==> src/rtl/fsm_prob_b_driver.sv <==
// Drives a 4-state FSM (A..D) toward a requested target state using a shadow model of that FSM.
// Optional {x,y} consistency checking is enabled by defining FSM_PROB_B_DRIVER_CHECK_EN.
module fsm_prob_b_driver (
  input  logic       clk,
  input  logic       rstn,
  input  logic       req_valid,
  input  logic [1:0] req_state,
  output logic       req_ready,
  output logic       i,
  output logic       j,
  input  logic       x,
  input  logic       y,
  output logic       done,
  output logic       err
);

  localparam int unsigned SW = 2;

  localparam logic [SW-1:0] ST_A = SW'(0);
  localparam logic [SW-1:0] ST_B = SW'(1);
  localparam logic [SW-1:0] ST_C = SW'(2);
  localparam logic [SW-1:0] ST_D = SW'(3);

  typedef enum logic {
    CTL_IDLE = 1'b0,
    CTL_BUSY = 1'b1
  } ctl_e;

  ctl_e          ctl_q, ctl_d;
  logic [SW-1:0] s_q, s_d;
  logic [SW-1:0] t_q, t_d;

  // Transition function of the driven FSM, mirrored so S tracks it edge for edge
  function automatic logic [SW-1:0] fsm_next(input logic [SW-1:0] s, input logic ii, input logic jj);
    logic [SW-1:0] n;
    n = s;
    case (s)
      ST_A:    n = ii ? ST_B : ST_A;
      ST_B:    n = ii ? ST_C : ST_D;
      ST_C:    n = ii ? ST_B : (jj ? ST_C : ST_D);
      default: n = ii ? ST_D : (jj ? ST_C : ST_A);
    endcase
    return n;
  endfunction

  // Input code that keeps the driven FSM where it is (B has no self-loop; it drifts to C)
  function automatic logic [1:0] hold_code(input logic [SW-1:0] s);
    logic [1:0] c;
    c = 2'b00;
    case (s)
      ST_A:    c = 2'b00;
      ST_B:    c = 2'b10;
      ST_C:    c = 2'b01;
      default: c = 2'b10;
    endcase
    return c;
  endfunction

  // First hop of a shortest path from s to t (s != t)
  function automatic logic [1:0] hop_code(input logic [SW-1:0] s, input logic [SW-1:0] t);
    logic [1:0] c;
    c = 2'b00;
    case (s)
      ST_A:    c = 2'b10;
      ST_B:    c = (t == ST_C) ? 2'b10 : 2'b00;
      ST_C:    c = (t == ST_B) ? 2'b10 : 2'b00;
      default: c = (t == ST_C) ? 2'b01 : 2'b00;
    endcase
    return c;
  endfunction

  // State register
  always_ff @(posedge clk or negedge rstn) begin
    if (!rstn) begin
      ctl_q <= CTL_IDLE;
      s_q   <= ST_A;
      t_q   <= ST_A;
    end else begin
      ctl_q <= ctl_d;
      s_q   <= s_d;
      t_q   <= t_d;
    end
  end

  // Next-state logic
  always_comb begin
    ctl_d = ctl_q;
    t_d   = t_q;
    s_d   = fsm_next(s_q, i, j);
    case (ctl_q)
      CTL_IDLE: begin
        if (req_valid) begin
          t_d   = req_state;
          ctl_d = CTL_BUSY;
        end
      end
      default: begin
        if (s_q == t_q) ctl_d = CTL_IDLE;
      end
    endcase
  end

  // Output logic: stimulus is combinational from S and T so it lands on the same edge
  always_comb begin
    req_ready = 1'b0;
    done      = 1'b0;
    {i, j}    = hold_code(s_q);
    case (ctl_q)
      CTL_IDLE: req_ready = 1'b1;
      default: begin
        if (s_q == t_q) done   = 1'b1;
        else            {i, j} = hop_code(s_q, t_q);
      end
    endcase
  end

`ifdef FSM_PROB_B_DRIVER_CHECK_EN
  // Expected {x,y} per state; C and D share a code
  function automatic logic [1:0] exp_xy(input logic [SW-1:0] s);
    logic [1:0] c;
    c = 2'b10;
    case (s)
      ST_A:    c = 2'b11;
      ST_B:    c = 2'b01;
      default: c = 2'b10;
    endcase
    return c;
  endfunction

  logic err_q;

  always_ff @(posedge clk or negedge rstn) begin
    if (!rstn)                       err_q <= 1'b0;
    else if ({x, y} != exp_xy(s_q))  err_q <= 1'b1;
  end

  assign err = err_q;
`else
  logic unused_xy;
  assign unused_xy = x ^ y;
  assign err       = 1'b0;
`endif

endmodule

==> config.mk <==
export PLATFORM = asap7
export DESIGN_NAME = fsm_prob_b_driver
export DESIGN_NICKNAME = d
export VERILOG_FILES = /design/src/rtl/fsm_prob_b_driver.sv
export SDC_FILE = /design/constraint.sdc
export NUM_CORES = 1
export LEC_CHECK = 0
export ABC_AREA = 1
export BUFFER_PORTS_ARGS = -buffer_cell BUFx2_ASAP7_75t_R
export CORE_AREA = 1.5 1.5 5.6 5.8
export CORNER = BC
export CTS_CLUSTER_SIZE = 24
export DETAILED_ROUTE_END_ITERATION = 10
export DIE_AREA = 0 0 7.1 7.3
export PLACE_DENSITY_LB_ADDON = 0.15
export SLEW_MARGIN = 40
export SYNTH_ARGS = -nofsm -noshare
export SYNTH_HDL_FRONTEND = slang
export SYNTH_SLANG_ARGS = --single-unit
==> constraint.sdc <==
# times in ps, capacitances in fF
create_clock -name clk -period 198 [get_ports clk]
set_input_delay 9.9 -clock clk [delete_from_list [all_inputs] [get_ports clk]]
set_output_delay 9.9 -clock clk [all_outputs]
set_load 0.5 [all_outputs]
## Word-level counts from Yosys, hierarchy flattened

Cells that the tools add are included.
Widths: inputs -> output; s select.

- Eq/ne operators: 5
- Multiplexer cells: 22
- Bitwise operators: 1
- Reduce and logical (&&, ||, !) cells: 2

Operators with widths:

| operator | number |
|---|---|
| $mux 1 | 14 |
| $pmux 2 s3 | 2 |
| $mux 2 | 5 |
| $eq 2x1->1 const B | 2 |
| $eq 2x2->1 const B | 2 |
| $pmux 2 s2 | 1 |
| $eq 2x2->1 | 1 |
| $logic_not 2->1 | 1 |
| $reduce_and 2->1 | 1 |
| $not 1->1 | 1 |

- Register bits after elaboration: 5
- Bits of input ports: 7
- Output and inout bits: 5
- Logic and storage cells: 33

## Logic depth before layout (Yosys ltp)

Gate-level depths: netlist (run 1).

- Word-level depth: 8
- Mapped depth: 7
- Gate-level depth less buffers: 6

## Worst setup path before layout (run 1)

OpenSTA, ideal clock, no wires.

- Path kind: flip-flop to flip-flop
- Start: register t_q[0]
- End: register s_q[0]
- Setup time: 14.9 ps
- Data arrival time: 131.4 ps
- Data required time: 183.1 ps
- Path slack: 51.7 ps
- Stages on the path, launching flop included: 7
- Path buffers: 0
- Clock period less this slack: 146.3 ps
- Cell sequence: DFFASRHQNx1 INVx2 NAND2x1 AOI21x1 AOI21x1 NAND2x1 NAND2x2

- Longest elaborated chain between the ends: 8
- Elaborated cells on any way between the ends: 17
- Those cells by class: 3 x eq/ne; 14 x mux

RTL lines:

| item | RTL line | RTL |
|---|---|---|
| start, declared | 31 | `logic [SW-1:0] t_q, t_d;` |
| start signal, assigned | 81 | `t_q <= t_d;` |
| $eq 2x2->1 | 65, 67 |  |
| $mux 1 | 67 | `default: c = (t == ST_C) ? 2'b01 : 2'b00;` |
| $pmux 2 s3 | 63 | `case (s)` |
| $mux 1 | 111 | `if (s_q == t_q) done = 1'b1;` |
| $mux 1 | 108 | `case (ctl_q)` |
| $mux 1 | 40 | `ST_C: n = ii ? ST_B : (jj ? ST_C : ST_D);` |
| $mux 2 | 40 |  |
| $pmux 2 s3 * | 37 | `case (s)` |
| net s_d[0] | 30 | `logic [SW-1:0] s_q, s_d;` |
| end signal, assigned | 76 | `s_q <= ST_A;` |
| end signal, assigned | 80 | `s_q <= s_d;` |
| end, declared | 30 |  |

Mark *: on every way through the listed nets, which the timed path passes. The rest lies on a longest branch.
A chain may end at the register's enable or synchronous reset.

## Worst setup path in the final report (run 1)

- Start: register s_q[0]
- End: output port i

- Longest elaborated chain between the ends: 4
- Elaborated cells on any way between the ends: 8
- Those cells by class: 3 x eq/ne; 4 x mux; 1 x reduce/logical

RTL lines:

| item | RTL line | RTL |
|---|---|---|
| $eq 2x2->1, or another cell as far along | 50, 63 |  |
| $pmux 2 s3 or $pmux 2 s2 (tied branches) | 63, 50 |  |
| $mux 1 | 111 |  |
| $mux 1 * | 108 |  |
| end, declared | 9 | `output logic i,` |

Every way passes the cells marked *; elsewhere a longest branch is shown, timed or not.

==> results of run 1 <==
## logic make-up after synthesis
kind of cell / after synthesis / share of synthesized area
DFF: 5 / 0.286
buffers and inverters: 11 / 0.115
AOI/OAI and AO/OA: 14 / 0.247
xor gates and xnor gates: 4 / 0.106
and+or+nand+nor: 17 / 0.233
other: 2 / 0.0132
## flip-flops by register name, indices dropped and copies added (netlist names)
signal,cells
ctl_q,1
s_q,2
t_q,2
## area by class of cell
class	count	area, µm²
inverters	8	0.394
flip-flops and latches	5	1.90
fillers	101	7.76
well taps	30	0.875
tie cells	6	0.262
clock buffers	4	0.292
multi-input cells	35	3.88
repair buffers	14	1.05
## final timing paths
kind                               from      to  slack (ps)
max                              s_q[0]       i           7
min                                rstn  s_q[0]           1
max reg2reg                      s_q[0]  s_q[0]          33
min reg2reg                       ctl_q   ctl_q          57
max in group asynchronous          rstn   ctl_q         185
min in group clk           req_state[1]  t_q[1]          10
## metal layers
layer | GRT usage | vias to the layer above
M7 | 0 | -
M1 | - | 186
M6 | 0 | 0
M3 | 0.0517 | 27
M5 | 0.0136 | 0
M2 | 0.0614 | 244
M4 | 0.0203 | 7
## worst max-delay path, cell delays in order (launching register included)
cell and delay, ps:
DFFASRHQNx1 67, BUFx3 26, XOR2x1 18, OAI21x1 12, AOI21x1 10, INVx1 8
BUFx2 13
## repair_timing
| item | in CTS | in global routing |
|---|---|---|
| hold buffers | 4 | 0 |
| hold endpoints to repair | 7 | 0 |
| endpoints found under the setup margin | 0 | 0 |
## synthesized netlist by cell type
master	number
XNOR2x1	2
TIELOx1	1
BUFx2	1
NAND2x1	9
AOI21x1	4
XOR2x1	2
NOR2x1	5
TIEHIx1	1
AND3x1	1
INVx2	3
OAI21x1	5
AO21x1	4
AND2x2	1
BUFx6f	2
NAND2x2	1
DFFASRHQNx1	5
INVx1	5
AO31x2	1
## metrics by stage
| stage | util | hold slack [ps] | area [µm²] |
|---|---|---|---|
| floorplan | - | -7.00 | 6.79 |
| global placement | 0.492 | 9.81 | 8.06 |
| detailed placement | 0.492 | 10.7 | 8.06 |
| CTS | 0.527 | 0.942 | 8.65 |
| global route | 0.527 | 0.308 | 8.65 |
| finish | 0.527 | 1.21 | 8.65 |
==> results.tsv, run 1 <==
stage	metric	value	unit
worst_setup_path	cp-start-kind	flop	
detailed_routing	routed-wl-m4	13	µm
timing	period_needed	191	ps
timing	finalHoldViolations	0	
global_route	grt_pass1_wl	195	µm
detailed_routing	drtAntennaViolNets	0	
cells_and_area	final_common_cell	BUFx2	
job	maxCapViolCount	0	
placed_design	dp_hpwl	90.3	µm
detailed_routing	avgViaCountPerCell	4.55	
placed_design	dp_worst_setup_slack	34.0	ps
placed_design	dpl.cell_count	94	
synthesis	yosysWarnings	1	
worst_setup_path	required	188	ps
cells_and_area	fin_cells	102	
clock_tree	postCtsResizedCells	0	
die	start_util	0.404	
clock_tree	cts_setup_buffers	0	
synthesis	syn_area_per_cell	0.125	µm²
synthesis	syn_inst	53	
worst_setup_path	critPathKind	reg -> out	
synthesis	yosysTopAreaCell	DFFASRHQNx1	
min_path	min_path_type	in -> async	
clock_tree	clkSlewWorstSetupHoldPaths	9	ps
timing	slew_viol_final	0	
clock_tree	htreeDepth	1	
placed_design	routabilityCongestion	0.460	
global_route	grt_max_degree	9	
timing	rsz0062_at_grt	no	
cells_and_area	layout_common_cells	BUFx2 (16), NAND2x1 (9)	
timing	layout_setup_ws	7.48	ps
synthesis	synth_seq_cells	5	
synthesis	yosysSeqAreaShare	0.286	
placed_design	io_buffers	8	
die	coreArea	16.4	µm²
detailed_routing	totalWireLength	104	µm
die	die_h	7.30	µm
cells_and_area	syn_to_final_growth	30.6	%
outcome	outcome	complete, no violations	
worst_setup_path	crit_path_max_fanout	8	
detailed_routing	top_layer_used	M5	
cells_and_area	diodes	0	
timing	max_freq	5250	MHz
timing	clock_skew	1.05	ps
worst_setup_path	r2r_cells	5	
timing	period_share	0.962	
die	pin_count	12	
synthesis	synth_area_leaders	DFFASRHQNx1 (29%), NAND2x1 (12%), OAI21x1 (8.8%)	
timing	slew_headroom	0.782	
clock_tree	cts_tree	done	
clock_tree	numCtsBuffers	3	
global_route	grt_usage	0.0298	
detailed_routing	wl_m2	39	µm
global_route	grt-ovfl-total	0	
synthesis	synth.distinct_cells	18	
cells_and_area	final_nets	80	
die	rows	15	
clock_tree	clock-sinks	5	
detailed_routing	first_iter_violations	14	
synthesis	yosys.area.top_type_share	0.286	
clock_tree	cts.path.max_buffers	2	
die	dieArea	51.8	µm²
clock_tree	clk_latency	26	ps
detailed_routing	wl_per_cell	1.02	µm
detailed_routing	route.detailed.drc	0	
synthesis	synth_area	6.62	µm²
cells_and_area	drive_gt1_frac	0.333	
global_route	first_global_vias	464	
detailed_routing	route.m3.wl	45	µm
die	die_w	7.10	µm
worst_setup_path	crit_path_end_kind	output pin	
timing	worst_pin_slew	69.8	ps
detailed_routing	via_count	464	
timing	fin_setup_tns	0	ps
detailed_routing	dr.pass1.iters	2	
clock_tree	root_buffer	BUFx2	
timing	setup_violations	0	
worst_setup_path	cp.arrival	181	ps
Power of run 1 is left out: the tool's default activity adds up to more than one toggle a clock period on the data nets, which glitch-free logic cannot reach.
==> run 2, diff against run 1 <==
--- a/config.mk
+++ b/config.mk
@@ -13,6 +13,7 @@
 export DETAILED_ROUTE_END_ITERATION = 10
 export DIE_AREA = 0 0 7.1 7.3
 export PLACE_DENSITY_LB_ADDON = 0.15
+export SETUP_SLACK_MARGIN = 15.0
 export SLEW_MARGIN = 40
 export SYNTH_ARGS = -nofsm -noshare
 export SYNTH_HDL_FRONTEND = slang
==> run 2 against run 1 <==
  * Sequential share of layout area shrank 1.3 points
  * Global-route usage grew 0.11 points
  * First-iteration DRC count shrank 36%
==> results.tsv, run 2 (same netlist as run 1, synthesis figures left out) <==
stage	metric	value	unit
outcome	outcome	complete, no violations	
clock_tree	postCtsResizedCells	0	
die	die_h	7.30	µm
cells_and_area	syn_to_final_growth	39.0	%
worst_setup_path	cp.arrival	162	ps
cells_and_area	final_common_cell	BUFx2	
clock_tree	clock-sinks	5	
timing	setup_violations	0	
global_route	grt_usage	0.0309	
detailed_routing	totalWireLength	110	µm
detailed_routing	first_iter_violations	9	
cells_and_area	drive_gt1_frac	0.377	
detailed_routing	route.detailed.drc	0	
worst_setup_path	cp-start-kind	flop	
detailed_routing	drtAntennaViolNets	0	
timing	hold-worst-slack	1.14	ps
clock_tree	root_buffer	BUFx2	
clock_tree	clk_latency	26	ps
clock_tree	clkSlewWorstSetupHoldPaths	9	ps
die	die_w	7.10	µm
die	coreArea	16.4	µm²
clock_tree	numCtsBuffers	3	
worst_setup_path	crit_path_max_fanout	5	
placed_design	io_buffers	8	
global_route	first_global_vias	473	
timing	slew_viol_final	0	
timing	period_needed	172	ps
detailed_routing	wl_per_cell	1.03	µm
worst_setup_path	critPathKind	reg -> out	
global_route	grt_pass1_wl	202	µm
die	start_util	0.404	
worst_setup_path	r2r_cells	6	
detailed_routing	dr.pass1.iters	2	
timing	fin_setup_tns	0	ps
die	dieArea	51.8	µm²
timing	max_freq	5810	MHz
detailed_routing	via_count	479	
cells_and_area	final_nets	85	
clock_tree	cts_tree	done	
placed_design	dp_hpwl	90.3	µm
min_path	min_path_type	in -> async	
global_route	grt_max_degree	7	
die	pin_count	12	
timing	rsz0062_at_grt	no	
job	maxCapViolCount	0	
cells_and_area	layout_common_cells	BUFx2 (16), NAND2x1 (9)	
worst_setup_path	crit_path_end_kind	output pin	
clock_tree	cts.path.max_buffers	2	
timing	finalHoldViolations	0	
cells_and_area	diodes	0	
worst_setup_path	required	188	ps
timing	clock_skew	1.11	ps
timing	period_share	0.869	
global_route	grt-ovfl-total	0	
clock_tree	htreeDepth	1	
timing	slew_headroom	0.833	
placed_design	routabilityCongestion	0.460	
die	rows	15	
cells_and_area	reg_top3	s_q: 2 flops, t_q: 2 flops, ctl_q: 1 flops	
timing	worst_pin_slew	53.4	ps
detailed_routing	avgViaCountPerCell	4.48	
run 2: changes by cell type in the layout (fill, tap and decap cells not counted), sizes merged:
| cell | change |
|---|---|
| BUF | +5 |
run 2: repair_timing:
item                                    in CTS  in global routing
endpoints found under the setup margin       1                  1
endpoints found under the hold margin        7                  0
setup buffers                                2                  3
hold buffers                                 4                  0
run 2: per-stage QoR:
stage / util / setup WS [ps] / area (µm²) / std cells
floorplan: - / 51.7 / 6.79 / 57
global placement: 0.492 / 34.0 / 8.06 / 94
detailed placement: 0.492 / 34.0 / 8.06 / 94
CTS: 0.538 / 19.1 / 8.82 / 104
global route: 0.561 / 20.0 / 9.20 / 107
finish: 0.561 / 26.0 / 9.20 / 107
run 2: routing by layer:
layer	GRT usage	vias up	wire length (µm)
M1	-	198	-
M2	0.0642	249	45
M3	0.0542	25	48
M4	0.0203	7	9
M5	0.0136	0	6
M6	0	0	0
M7	0	-	0
run 2: cell type report:
class                           count  area [µm²]
Fill cell                         100        7.20
Timing Repair Buffer               19        1.60
Sequential cell                     5        1.90
Inverter                            8       0.394
Multi-Input combinational cell     35        3.88
Clock buffer                        4       0.292
Tap cell                           30       0.875
Tie cell                            6       0.262
run 2: critical path, cell delays in order, from the launching register on:
cell and delay (ps):
DFFASRHQNx1 56, BUFx3 22, XOR2x1 18, OAI21x1 10, AOI21x1 10, INVx1 7, BUFx2 12
run 2: final timing paths:
check	slack, ps	start	to
max	26	s_q[0]	i
min	1	rstn	s_q[0]
max reg2reg	45	s_q[0]	s_q[0]
min reg2reg	57	ctl_q	ctl_q
max in group asynchronous	185	rstn	ctl_q
min in group clk	10	req_state[1]	t_q[1]
Power of run 2 is left out for the same reason.
==> run 3, diff against run 2 <==
--- a/config.mk
+++ b/config.mk
@@ -9,6 +9,7 @@
 export BUFFER_PORTS_ARGS = -buffer_cell BUFx2_ASAP7_75t_R
 export CORE_AREA = 1.5 1.5 5.6 5.8
 export CORNER = BC
+export CTS_BUF_LIST = BUFx16f_ASAP7_75t_R
 export CTS_CLUSTER_SIZE = 24
 export DETAILED_ROUTE_END_ITERATION = 10
 export DIE_AREA = 0 0 7.1 7.3
==> constraint.sdc (replaced) <==
# times in ps, capacitances in fF
create_clock -name clk -period 210 [get_ports clk]
set_input_delay 10.5 -clock clk [delete_from_list [all_inputs] [get_ports clk]]
set_output_delay 10.5 -clock clk [all_outputs]
set_load 0.5 [all_outputs]
==> run 3 against run 2 <==
  * Wire length fell by 4.5%
  * Register-to-register slack improved by 8 ps
  * Sequential share of layout area fell by 0.85 points
  * Clock-buffer cell count is 1 lower
  * Global-route usage fell by 0.27 points
  * Clock skew decreased by 0.55 ps
  * Cell area up 4.3%
  * Non-clock buffer count is 3 lower
==> results.tsv, run 3 (same netlist as run 1, synthesis figures left out) <==
stage	metric	value	unit
worst_setup_path	critPathKind	reg -> out	
clock_tree	clock-sinks	5	
clock_tree	numCtsBuffers	3	
worst_setup_path	r2r_cells	6	
cells_and_area	layout_common_cells	BUFx2 (12), NAND2x1 (9), INVx1 (6)	
worst_setup_path	crit_path_max_fanout	6	
worst_setup_path	cp-start-kind	flop	
cells_and_area	drive_gt1_frac	0.338	
worst_setup_path	max_stage_delay	58	ps
worst_setup_path	cpMostUsedCell	AOI21x1	
detailed_routing	wl_per_cell	1.01	µm
clock_tree	postCtsResizedCells	0	
job	maxCapViolCount	0	
cells_and_area	fin_cells	104	
timing	finalHoldViolations	0	
cells_and_area	syn_to_final_growth	44.9	%
clock_tree	cts.path.max_buffers	2	
detailed_routing	avgViaCountPerCell	4.29	
placed_design	dp_hpwl	85.8	µm
timing	slew_headroom	0.796	
clock_tree	clkSlewWorstSetupHoldPaths	5	ps
detailed_routing	via_count	446	
die	rows	15	
placed_design	routabilityCongestion	0.459	
global_route	grt_pass1_wl	182	µm
global_route	grt_max_degree	9	
min_path	min_path_type	in -> async	
clock_tree	root_buffer	BUFx16f	
die	die_w	7.10	µm
worst_setup_path	crit_path_end_kind	output pin	
detailed_routing	totalWireLength	105	µm
worst_setup_path	cp.depth	6	
global_route	grt_usage	0.0282	
detailed_routing	drtAntennaViolNets	0	
worst_setup_path	cp.arrival	171	ps
worst_setup_path	cp_slowest_cell	DFFASRHQNx1	
timing	clock_skew	0.557	ps
cells_and_area	final_common_cell	BUFx2	
timing	rsz0062_at_grt	no	
die	start_util	0.404	
cells_and_area	diodes	0	
worst_setup_path	critical-path-top-delay-family	flip-flops	
detailed_routing	route.detailed.drc	0	
timing	worst_pin_slew	65.2	ps
timing	fin_setup_tns	0	ps
die	coreArea	16.4	µm²
clock_tree	htreeDepth	1	
timing	period_share	0.864	
timing	setup_violations	0	
cells_and_area	final_nets	82	
cells_and_area	fill_cells	94	
detailed_routing	dr.pass1.iters	2	
die	pin_count	12	
die	die_h	7.30	µm
global_route	grt-ovfl-total	0	
clock_tree	cts_tree	done	
timing	max_freq	5510	MHz
placed_design	io_buffers	8	
placed_design	dpl.cell_count	92	
timing	period_needed	181	ps
timing	slew_viol_final	0	
detailed_routing	first_iter_violations	10	
die	dieArea	51.8	µm²
cells_and_area	reg_top3	s_q: 2 flops, t_q: 2 flops, ctl_q: 1 flops	
outcome	outcome	complete, no violations	
global_route	first_global_vias	437	
clock_tree	clk_latency	26	ps
worst_setup_path	crit_buf_inv	3	
worst_setup_path	crit_chain	INVx2, OAI21x1, AOI21x1, AOI21x1, INVx1, BUFx2	
worst_setup_path	required	200	ps
[run 3: layout make-up]
class                   count  area, µm²  area share
multi-input cells          35       3.88       0.404
flip-flops and latches      5       1.90       0.198
repair buffers             16       1.28       0.134
clock buffers               3      0.962       0.100
well taps                  30      0.875      0.0912
inverters                   8      0.394      0.0410
tie cells                   6      0.262      0.0274
clock inverters             1     0.0437     0.00456
[run 3: repair_timing]
action	CTS	global route
endpoints found under the hold margin	7	0
setup buffers	0	4
hold buffers	4	0
endpoints found under the setup margin	0	1
[run 3: final timing paths]
| check | startpoint | to | slack (ps) |
|---|---|---|---|
| worst max-delay path | ctl_q | i | 29 |
| worst min-delay path | rstn | s_q[1] | 4 |
| worst max register to register | t_q[0] | s_q[0] | 53 |
| worst min register to register | ctl_q | ctl_q | 72 |
| max in group asynchronous | rstn | t_q[0] | 197 |
| min in group clk | req_state[1] | t_q[1] | 10 |
[run 3: layer usage]
metal	GRT usage	routed length (µm)	vias up
M3	0.0517	50	19
M4	0.0235	10	4
M2	0.0530	38	233
M1	-	-	190
M7	0	0	-
M6	0	0	0
M5	0.0110	5	0
[run 3: worst min-delay path, delay by kind of cell]
kind                   cells  cell delay, ps
buffers and inverters      3              37
[run 3: through the flow]
step                instance area [µm²]  hold WS, ps  setup slack, ps  utilization
floorplan                          6.79        -6.40             63.7            -
global placement                   7.89         10.4             42.3        0.481
detailed placement                 7.89         10.7             42.3        0.481
CTS                                9.19         3.98             20.7        0.560
global route                       9.59         3.85             21.6        0.585
finish                             9.59         3.83             28.6        0.585
Power of run 3 is left out for the same reason.
